## src/rtl/abz_home_ctrl.sv

```systemverilog
// Homing sequencer and velocity sampler for the ABZ quadrature detector.
// Optional seek retry is enabled by defining ABZ_HOME_RETRY_EN.
module abz_home_ctrl #(
  parameter int unsigned              BIT_LENGTH    = 12,
  parameter int unsigned              TMO_WIDTH     = 24,
  parameter logic [TMO_WIDTH-1:0]     SEEK_TIMEOUT  = 24'd1000000,
  parameter int unsigned              SETTLE_CYCLES = 6,
  parameter int unsigned              SAMPLE_PERIOD = 1000,
  parameter int unsigned              MAX_RETRY     = 3
) (
  input  logic                  CLK,
  input  logic                  ARSTN,
  input  logic                  START_IN,
  input  logic                  ABORT_IN,
  input  logic                  Z_IN,
  input  logic [BIT_LENGTH-1:0] CFG_INIT_COUNT,
  input  logic [BIT_LENGTH-1:0] LATCHED_CNT_IN,
  output logic                  EN_INIT_OUT,
  output logic [BIT_LENGTH-1:0] INIT_COUNT_OUT,
  output logic                  EN_OUTPUT_OUT,
  output logic [BIT_LENGTH-1:0] VEL_OUT,
  output logic                  VEL_VALID,
  output logic                  HOMED,
  output logic                  BUSY,
  output logic                  FAULT_OUT
);

  localparam int unsigned StW = $clog2(SETTLE_CYCLES + 1);
  localparam int unsigned SpW = $clog2(SAMPLE_PERIOD);
  localparam logic [TMO_WIDTH-1:0] TmoLast    = SEEK_TIMEOUT - TMO_WIDTH'(1);
  localparam logic [StW-1:0]       SettleLast = StW'(SETTLE_CYCLES - 1);
  localparam logic [SpW-1:0]       SampLast   = SpW'(SAMPLE_PERIOD - 1);

  typedef enum logic [2:0] {StIdle, StInit, StSeek, StSettle, StRun, StFault} state_e;

  state_e                state_q, state_d;
  logic                  start_q;
  logic                  z_s1_q, z_s2_q, z_d_q;
  logic                  z_rise, start_rise, enter_init, run_stay;
  logic                  init_ph_q, init_ph_d;
  logic [TMO_WIDTH-1:0]  tmo_q, tmo_d;
  logic [StW-1:0]        settle_q, settle_d;
  logic [SpW-1:0]        samp_q, samp_d;
  logic                  en_init_q, en_init_d;
  logic                  en_out_q, en_out_d;
  logic [BIT_LENGTH-1:0] init_cnt_q, init_cnt_d;
  logic                  cap_pend_q, cap_pend_d;
  logic                  seeded_q, seeded_d;
  logic [BIT_LENGTH-1:0] prev_q, prev_d;
  logic [BIT_LENGTH-1:0] vel_q, vel_d;
  logic                  vel_valid_q, vel_valid_d;
  logic                  homed_q, busy_q, fault_q;

`ifdef ABZ_HOME_RETRY_EN
  localparam int unsigned RW = $clog2(MAX_RETRY + 1);
  logic [RW-1:0] retry_q, retry_d;
`endif

  assign z_rise     = z_s2_q & ~z_d_q;
  assign start_rise = START_IN & ~start_q;

  always_comb begin
    state_d     = state_q;
    init_ph_d   = init_ph_q;
    tmo_d       = tmo_q;
    settle_d    = settle_q;
    samp_d      = samp_q;
    en_init_d   = en_init_q;
    en_out_d    = 1'b0;
    init_cnt_d  = init_cnt_q;
    enter_init  = 1'b0;
`ifdef ABZ_HOME_RETRY_EN
    retry_d     = retry_q;
    if (state_q == StIdle) retry_d = '0;
`endif

    if (ABORT_IN) begin
      state_d   = StIdle;
      en_init_d = 1'b0;
`ifdef ABZ_HOME_RETRY_EN
      retry_d   = '0;
`endif
    end else if (start_rise) begin
      enter_init = 1'b1;
`ifdef ABZ_HOME_RETRY_EN
      retry_d    = '0;
`endif
    end else begin
      case (state_q)
        StIdle: ;
        StInit: begin
          // Two-cycle init enable: phase 0 then phase 1, then hand over to SEEK.
          if (init_ph_q) begin
            state_d   = StSeek;
            en_init_d = 1'b0;
            tmo_d     = '0;
          end else begin
            init_ph_d = 1'b1;
          end
        end
        StSeek: begin
          if (z_rise) begin
            state_d  = StSettle;
            settle_d = '0;
          end else if (tmo_q == TmoLast) begin
`ifdef ABZ_HOME_RETRY_EN
            if (retry_q < RW'(MAX_RETRY - 1)) begin
              retry_d    = retry_q + RW'(1);
              enter_init = 1'b1;
            end else begin
              state_d = StFault;
            end
`else
            state_d = StFault;
`endif
          end else begin
            tmo_d = tmo_q + TMO_WIDTH'(1);
          end
        end
        StSettle: begin
          if (settle_q == SettleLast) begin
            state_d = StRun;
            samp_d  = '0;
          end else begin
            settle_d = settle_q + StW'(1);
          end
        end
        StRun: begin
          if (samp_q == SampLast) begin
            samp_d   = '0;
            en_out_d = 1'b1;
          end else begin
            samp_d = samp_q + SpW'(1);
          end
        end
        StFault: ;
        default: state_d = StIdle;
      endcase
    end

    if (enter_init) begin
      state_d    = StInit;
      init_ph_d  = 1'b0;
      en_init_d  = 1'b1;
      init_cnt_d = CFG_INIT_COUNT;
      tmo_d      = '0;
    end
  end

  // Velocity pipeline: strobe in t, capture at end of t+1, valid in t+2.
  assign run_stay = (state_q == StRun) && (state_d == StRun);

  always_comb begin
    cap_pend_d  = en_out_q & run_stay;
    seeded_d    = seeded_q;
    prev_d      = prev_q;
    vel_d       = vel_q;
    vel_valid_d = 1'b0;
    if (!run_stay) begin
      seeded_d = 1'b0;
    end else if (cap_pend_q) begin
      prev_d   = LATCHED_CNT_IN;
      seeded_d = 1'b1;
      if (seeded_q) begin
        vel_d       = LATCHED_CNT_IN - prev_q;
        vel_valid_d = 1'b1;
      end
    end
    if (state_d == StIdle) vel_d = '0;
  end

  always_ff @(posedge CLK) begin
    if (!ARSTN) begin
      state_q     <= StIdle;
      start_q     <= 1'b0;
      z_s1_q      <= 1'b0;
      z_s2_q      <= 1'b0;
      z_d_q       <= 1'b0;
      init_ph_q   <= 1'b0;
      tmo_q       <= '0;
      settle_q    <= '0;
      samp_q      <= '0;
      en_init_q   <= 1'b0;
      en_out_q    <= 1'b0;
      init_cnt_q  <= '0;
      cap_pend_q  <= 1'b0;
      seeded_q    <= 1'b0;
      prev_q      <= '0;
      vel_q       <= '0;
      vel_valid_q <= 1'b0;
      homed_q     <= 1'b0;
      busy_q      <= 1'b0;
      fault_q     <= 1'b0;
    end else begin
      state_q     <= state_d;
      start_q     <= START_IN;
      z_s1_q      <= Z_IN;
      z_s2_q      <= z_s1_q;
      z_d_q       <= z_s2_q;
      init_ph_q   <= init_ph_d;
      tmo_q       <= tmo_d;
      settle_q    <= settle_d;
      samp_q      <= samp_d;
      en_init_q   <= en_init_d;
      en_out_q    <= en_out_d;
      init_cnt_q  <= init_cnt_d;
      cap_pend_q  <= cap_pend_d;
      seeded_q    <= seeded_d;
      prev_q      <= prev_d;
      vel_q       <= vel_d;
      vel_valid_q <= vel_valid_d;
      homed_q     <= (state_d == StRun);
      busy_q      <= (state_d == StInit) || (state_d == StSeek) || (state_d == StSettle);
      fault_q     <= (state_d == StFault);
    end
  end

`ifdef ABZ_HOME_RETRY_EN
  always_ff @(posedge CLK) begin
    if (!ARSTN) retry_q <= '0;
    else        retry_q <= retry_d;
  end
`endif

  assign EN_INIT_OUT    = en_init_q;
  assign INIT_COUNT_OUT = init_cnt_q;
  assign EN_OUTPUT_OUT  = en_out_q;
  assign VEL_OUT        = vel_q;
  assign VEL_VALID      = vel_valid_q;
  assign HOMED          = homed_q;
  assign BUSY           = busy_q;
  assign FAULT_OUT      = fault_q;

endmodule

```

## config.mk

```make
export PLATFORM = ihp-sg13g2
export DESIGN_NAME = abz_home_ctrl
export DESIGN_NICKNAME = d
export VERILOG_FILES = /design/src/rtl/abz_home_ctrl.sv
export SDC_FILE = /design/constraint.sdc
export NUM_CORES = 1
export LEC_CHECK = 0
export BUFFER_PORTS_ARGS = -buffer_cell sg13g2_buf_2
export CORE_ASPECT_RATIO = 2
export CORE_MARGIN = 20
export CORE_UTILIZATION = 60
export DETAILED_ROUTE_END_ITERATION = 8
export GPL_TIMING_DRIVEN = 0
export MAX_ROUTING_LAYER = Metal4
export PLACE_DENSITY = 0.84
export SLEW_MARGIN = 30
export SYNTH_ARGS = -nofsm -noshare
export SYNTH_HDL_FRONTEND = slang
export SYNTH_SLANG_ARGS = --single-unit
```

## constraint.sdc

```tcl
create_clock -name CLK -period 2.55 [get_ports CLK]
set_input_delay 0.51 -clock CLK [delete_from_list [all_inputs] [get_ports CLK]]
set_output_delay 0.51 -clock CLK [all_outputs]
set_load 0.1 [all_outputs]
```

==> impl_metrics.py, run 1 <==
metrics = {
    "status": {
        "outcome": "complete, but fails checks",
        "violations": "fanout limit",
    },
    "routing": {
        "drt_iter0_markers": 183,
        "via_count": 3987,
        "vias_per_cell": 5.68,
        "route.metal4.wl_um": 580,
        "wl_per_cell_um": 21.8,
        "wl_metal3_um": 5460,
        "wirelength_um": 15300,
        "ant_nets": 0,
        "first_pass_iters": 4,
        "drt-metal2-wl_um": 9260,
        "route.detailed.drc": 0,
    },
    "synth": {
        "yosysSeqAreaShare_pct": 51.0,
        "synth_compound_area_share_pct": 9.23,
        "synth_comb_area_leader": "simple AND/OR/NAND/NOR gates",
        "synth_area_um2": 8550,
        "postSynthCellCount": 518,
        "yosys.area_share.simple_pct": 27.0,
        "muxShareOfSynthArea_pct": 2.12,
        "synth_area_leaders": "dfrbpq_1 (51%), nor2_1 (5.3%), a21oi_1 (4.1%)",
        "synth_largest_area_cell": "dfrbpq_1",
        "synthDominantCellAreaShare_pct": 51.0,
        "synth-seq-cells": 89,
        "yosys_warnings": 1,
        "synth_xor_area_share_pct": 6.28,
        "avgSynthCellArea_um2": 16.5,
        "yosysUniqueCellTypes": 35,
    },
    "placement": {
        "gp_congestion": 0.657,
        "dpl.cell_count": 678,
        "hpwl_um": 12200,
        "io_buffers": 58,
    },
    "final_layout": {
        "final_layout_size_suffix_gt1_share_pct": 13.7,
        "seq_area_um2": 4360,
        "multi_input_area_um2": 3820,
        "fillers": 584,
        "n_antenna_cell": 0,
        "areaGrowthSynthToFinish_pct": 24.0,
        "final_cells": 702,
        "finalNetCount": 726,
    },
    "global_route": {
        "grt_max_degree": 17,
        "grt_util_all_layers_pct": 11.6,
        "antenna_found_initial": 0,
        "grt_pass1_vias": 3886,
        "grt_first_pass_wirelength_um": 24700,
        "grt_overflow": 0,
    },
    "floorplanning": {
        "fp.dieH_um": 209,
        "tap_cells": 0,
        "start_util_pct": 62.6,
        "core-area_um2": 13700,
        "row_count": 43,
        "die-area_um2": 26000,
        "dieWidth_um": 124,
        "io_pins": 59,
    },
    "sta": {
        "tightest_slew_ns": 0.300,
        "rsz0062_at_grt": "no",
        "finalCriticalPeriod_ns": 2.36,
        "drv_fanout": 1,
        "timing.fmax_ghz": 0.425,
        "setup_viol": 0,
        "period_share_pct": 92.4,
        "slew_headroom_pct": 88.0,
        "tns_ns": 0,
        "holdWs_ns": 0.270,
        "skew_ns": 0.00717,
        "finalHoldViolCount": 0,
        "slew_viol_final": 0,
    },
    "clock_network": {
        "h-tree-depth": 4,
        "cts_tree": "built",
        "post-cts-setup-buffers": 0,
        "clk_latency_ns": 0.29,
        "cts_buffers": 17,
        "clk_pin_slew_ns": 0.03,
        "cts.sinks": 89,
        "ctsHoldBuffers": 0,
        "root_buffer": "buf_8",
        "ctsResizeCount": 0,
        "clock_path_buffers": 2,
    },
    "setup_path": {
        "path_max_fanout": 8,
        "endpoint_kind": "register",
        "start_kind": "register",
        "required_ns": 2.70,
        "worstPathArrival_ns": 2.50,
        "worst-setup-path-type": "reg2reg",
    },
    "power_and_ir_drop": {
        "leakage_nw": 256,
        "power.total_w": 0.00342,
        "peakVddDrop_v": 0.00781,
        "powerDensity_nw_per_um2": 323,
    },
    "flow_run": {
        "max_cap_violations": 0,
    },
    "min_path": {
        "worstHoldPathType": "reg2reg",
    },
}
area by class of cell:
type	instances	area share [%]
multi-input cells	385	36.0
tie cells	89	6.09
repair buffers	72	5.92
clock buffers	17	7.07
inverters	16	0.873
flip-flops and latches	89	41.1
clock inverters	7	0.359
plain buffers	27	2.58
path summary, 6_finish.rpt:
check,from,endpoint,slack (ns),cells past startpoint
worst min register to register,z_s1_q$_SDFF_PN0_,z_s2_q$_SDFF_PN0_,0.27,1
worst max register to register,settle_q[0]$_SDFFE_PN0P_,VEL_OUT[7]$_SDFFE_PP0P_,0.19,14
worst min-delay path,z_s1_q$_SDFF_PN0_,z_s2_q$_SDFF_PN0_,0.27,1
worst max-delay path,settle_q[0]$_SDFFE_PN0P_,VEL_OUT[7]$_SDFFE_PP0P_,0.19,14
cell families after synthesis:
kind of cell              Yosys count
AOI/OAI and AO/OA                  78
xor gates and xnor gates           37
buffers and inverters              43
DFF                                89
muxes                              10
other                               1
and+or+nand+nor                   260
placed cells by master, fill, tap and decap left out, drive strengths merged, types with 19 or more instances in the layout:
master / instances
dfrbpq: 89
tiehi: 89
inv: 23
nand2b: 35
buf: 116
and2: 31
xor2: 19
nor2: 64
nand2: 46
a21oi: 39
critical path, cell delays in order, from the launching register on:
cell and delay (ns):
dfrbpq_1 0.22, nand3b_1 0.19, o21ai_1 0.25, and4_1 0.23, buf_8 0.09, and2_1 0.10, buf_8 0.09, nand2_2 0.14
nor2_1 0.11, buf_4 0.13, buf_1 0.20, buf_8 0.13, buf_1 0.16, nor2_1 0.06, a221oi_1 0.09
report_power, final:
| group | switching, W | internal [W] |
|---|---|---|
| logic | 0.0000967 | 0.0000422 |
| registers | 0.00000385 | 0.00191 |
| clock network | 0.000428 | 0.000946 |
synthesized netlist by cell type:
cell type / n
nor4_1: 8
a22oi_1: 5
nor3_1: 10
and4_2: 1
nand2b_1: 35
and3_1: 4
xnor2_1: 18
inv_4: 1
nand2_2: 2
a21o_1: 8
or2_1: 2
nor2b_1: 17
buf_2: 4
nor2_1: 62
a221oi_1: 8
or3_1: 2
xor2_1: 19
inv_1: 15
buf_1: 17
and2_1: 31
nor2_2: 2
dfrbpq_1: 89
a21oi_1: 39
nand3_1: 16
nor3_2: 4
mux2_1: 10
and4_1: 4
nand3b_1: 5
buf_4: 3
nand4_1: 10
nand2_1: 44
buf_8: 3
nor2b_2: 1
tiehi: 1
o21ai_1: 18
per-layer routing:
metal / global-route usage, % / up-vias / part of all wire (%)
Metal5: - / - / 0
Metal1: - / 2093 / -
Metal3: 10.6 / 111 / 36
Metal4: 0.354 / 0 / 3.8
Metal2: 24.1 / 1783 / 61
sequential cells by signal, indices dropped and copies added (netlist names):
register and flops:
z_s1_q 1, start_q 1, HOMED 1, samp_q 10, z_s2_q 1, init_ph_q 1
BUSY 1, EN_OUTPUT_OUT 1, z_d_q 1, VEL_VALID 1, VEL_OUT 12, INIT_COUNT_OUT 12
EN_INIT_OUT 1, FAULT_OUT 1, settle_q 3, seeded_q 1, prev_q 12, tmo_q 24
cap_pend_q 1, state_q 3
per-stage QoR:
step	worst slack (ns)	util (%)	cell area, um2
after floorplan	0.755	-	9190
after global placement	0.460	71.1	9710
after detailed placement	0.0217	71.9	9820
after CTS	0.233	77.7	10600
after global routing	0.0226	77.7	10600
final	0.195	77.7	10600
(Power assumes the default switching activity.)
==> run 2: changes to the inputs <==
- BUFFER_PORTS_ARGS: -buffer_cell sg13g2_buf_2 -> -buffer_cell sg13g2_buf_1
==> run 2 against run 1 <==
Net effect: the flow still finishes with violations (fanout limit); worst setup slack gained 0.056 ns; core utilization fell by 0.77 points; routed wire length increased by 3.3%.
==> impl_metrics.py, run 2 (synthesis gave the netlist of run 1 again) <==
metrics = {
    "status": {
        "outcome": "complete, but fails checks",
        "violations": "fanout limit",
    },
    "final_layout": {
        "top_register": "tmo_q",
        "final_core_util_pct": 76.9,
        "largest_register_ffs": 24,
        "fillers": 588,
        "final_cell_mix": "dfrbpq_1 (89), tiehi (89), buf_1 (89), nor2_1 (62), nand2_1 (44)",
        "n_antenna_cell": 0,
        "final_layout_size_suffix_gt1_share_pct": 5.41,
        "areaGrowthSynthToFinish_pct": 22.8,
        "finalNetCount": 726,
    },
    "setup_path": {
        "reg2reg_slack_ns": 0.25,
        "required_ns": 2.70,
        "start_kind": "register",
        "worstPathArrival_ns": 2.45,
        "endpoint_kind": "register",
        "path_max_fanout": 8,
        "worst-setup-path-type": "reg2reg",
    },
    "routing": {
        "wl_metal3_um": 5490,
        "first_pass_iters": 5,
        "wirelength_um": 15800,
        "drt_iter0_markers": 204,
        "drt-metal2-wl_um": 9700,
        "ant_nets": 0,
        "vias_per_cell": 5.66,
        "route.metal4.wl_um": 614,
        "route.detailed.drc": 0,
        "via_count": 3974,
        "wl_per_cell_um": 22.5,
    },
    "sta": {
        "period_share_pct": 90.2,
        "skew_ns": 0.00946,
        "slew_headroom_pct": 82.6,
        "setup_viol": 0,
        "finalCriticalPeriod_ns": 2.30,
        "timing.fmax_ghz": 0.435,
        "rsz0062_at_grt": "no",
        "drv_fanout": 1,
        "tightest_slew_ns": 0.436,
        "tns_ns": 0,
        "slew_viol_final": 0,
        "finalHoldViolCount": 0,
    },
    "placement": {
        "gp_congestion": 0.656,
        "hpwl_um": 12500,
        "io_buffers": 58,
    },
    "global_route": {
        "grt_first_pass_wirelength_um": 25600,
        "antenna_found_initial": 0,
        "grt_util_all_layers_pct": 12.2,
        "grt_pass1_vias": 3987,
        "grt_max_degree": 17,
        "grt_overflow": 0,
    },
    "power_and_ir_drop": {
        "powerDensity_nw_per_um2": 325,
        "peakVddDrop_v": 0.00353,
        "power.total_w": 0.00341,
        "leakage_nw": 258,
    },
    "clock_network": {
        "post-cts-setup-buffers": 0,
        "clock_path_buffers": 2,
        "cts_buffers": 17,
        "cts.sinks": 89,
        "h-tree-depth": 4,
        "cts_tree": "built",
        "ctsHoldBuffers": 0,
        "clk_pin_slew_ns": 0.03,
        "ctsResizeCount": 0,
        "root_buffer": "buf_8",
        "clk_latency_ns": 0.30,
    },
    "floorplanning": {
        "tap_cells": 0,
        "start_util_pct": 62.6,
        "io_pins": 59,
        "dieWidth_um": 124,
        "die-area_um2": 26000,
        "fp.dieH_um": 209,
        "core-area_um2": 13700,
        "row_count": 43,
    },
    "flow_run": {
        "max_cap_violations": 0,
    },
    "min_path": {
        "worstHoldPathType": "reg2reg",
    },
}
[run 2: through the flow]
stage	cell area [um2]	instances	hold WS [ns]	setup slack, ns
2_1_floorplan	9190	606	0.249	0.755
3_3_place_gp	9610	664	0.260	0.468
3_5_place_dp	9710	678	0.265	0.0234
4_1_cts	10500	702	0.273	0.265
5_1_grt	10500	702	0.280	0.0876
6_report	10500	702	0.272	0.251
[run 2: cell type report]
type / instances / area [um2] / share of cell area, %
Buffer: 27 / 274 / 2.61
Clock buffer: 17 / 749 / 7.14
Clock inverter: 7 / 38.1 / 0.363
Inverter: 16 / 92.5 / 0.881
Multi-Input combinational cell: 385 / 3820 / 36.3
Sequential cell: 89 / 4360 / 41.5
Tie cell: 89 / 646 / 6.15
Timing Repair Buffer: 72 / 523 / 4.98
[run 2: where the power goes]
part / switching [W] / internal, W
combinational: 0.0000977 / 0.0000358
clock: 0.000424 / 0.000946
sequential: 0.00000381 / 0.00191
[run 2: worst paths after layout]
path,from,endpoint,cells past startpoint
setup / recovery,state_q[1]$_SDFF_PN0_,VEL_OUT[6]$_SDFFE_PP0P_,15
hold / removal,z_s1_q$_SDFF_PN0_,z_s2_q$_SDFF_PN0_,1
setup reg to reg,state_q[1]$_SDFF_PN0_,VEL_OUT[6]$_SDFFE_PP0P_,15
hold reg to reg,z_s1_q$_SDFF_PN0_,z_s2_q$_SDFF_PN0_,1
[run 2: critical path: stages (launching register included)]
cell      delay, ns
dfrbpq_1       0.22
nand3b_1       0.12
buf_2          0.12
o21ai_1        0.17
and4_1         0.23
buf_8          0.10
and2_1         0.10
buf_8          0.09
nand2_2        0.14
nor2_1         0.11
buf_4          0.12
buf_1          0.19
buf_8          0.13
buf_1          0.15
nor2_1         0.06
a221oi_1       0.11
[run 2: routing by layer]
| metal | part of all wire (%) | GRT usage [%] | vias up |
|---|---|---|---|
| Metal5 | 0 | - | - |
| Metal4 | 3.9 | 0.0885 | 0 |
| Metal3 | 35 | 10.9 | 101 |
| Metal2 | 61 | 26.0 | 1787 |
| Metal1 | - | - | 2086 |
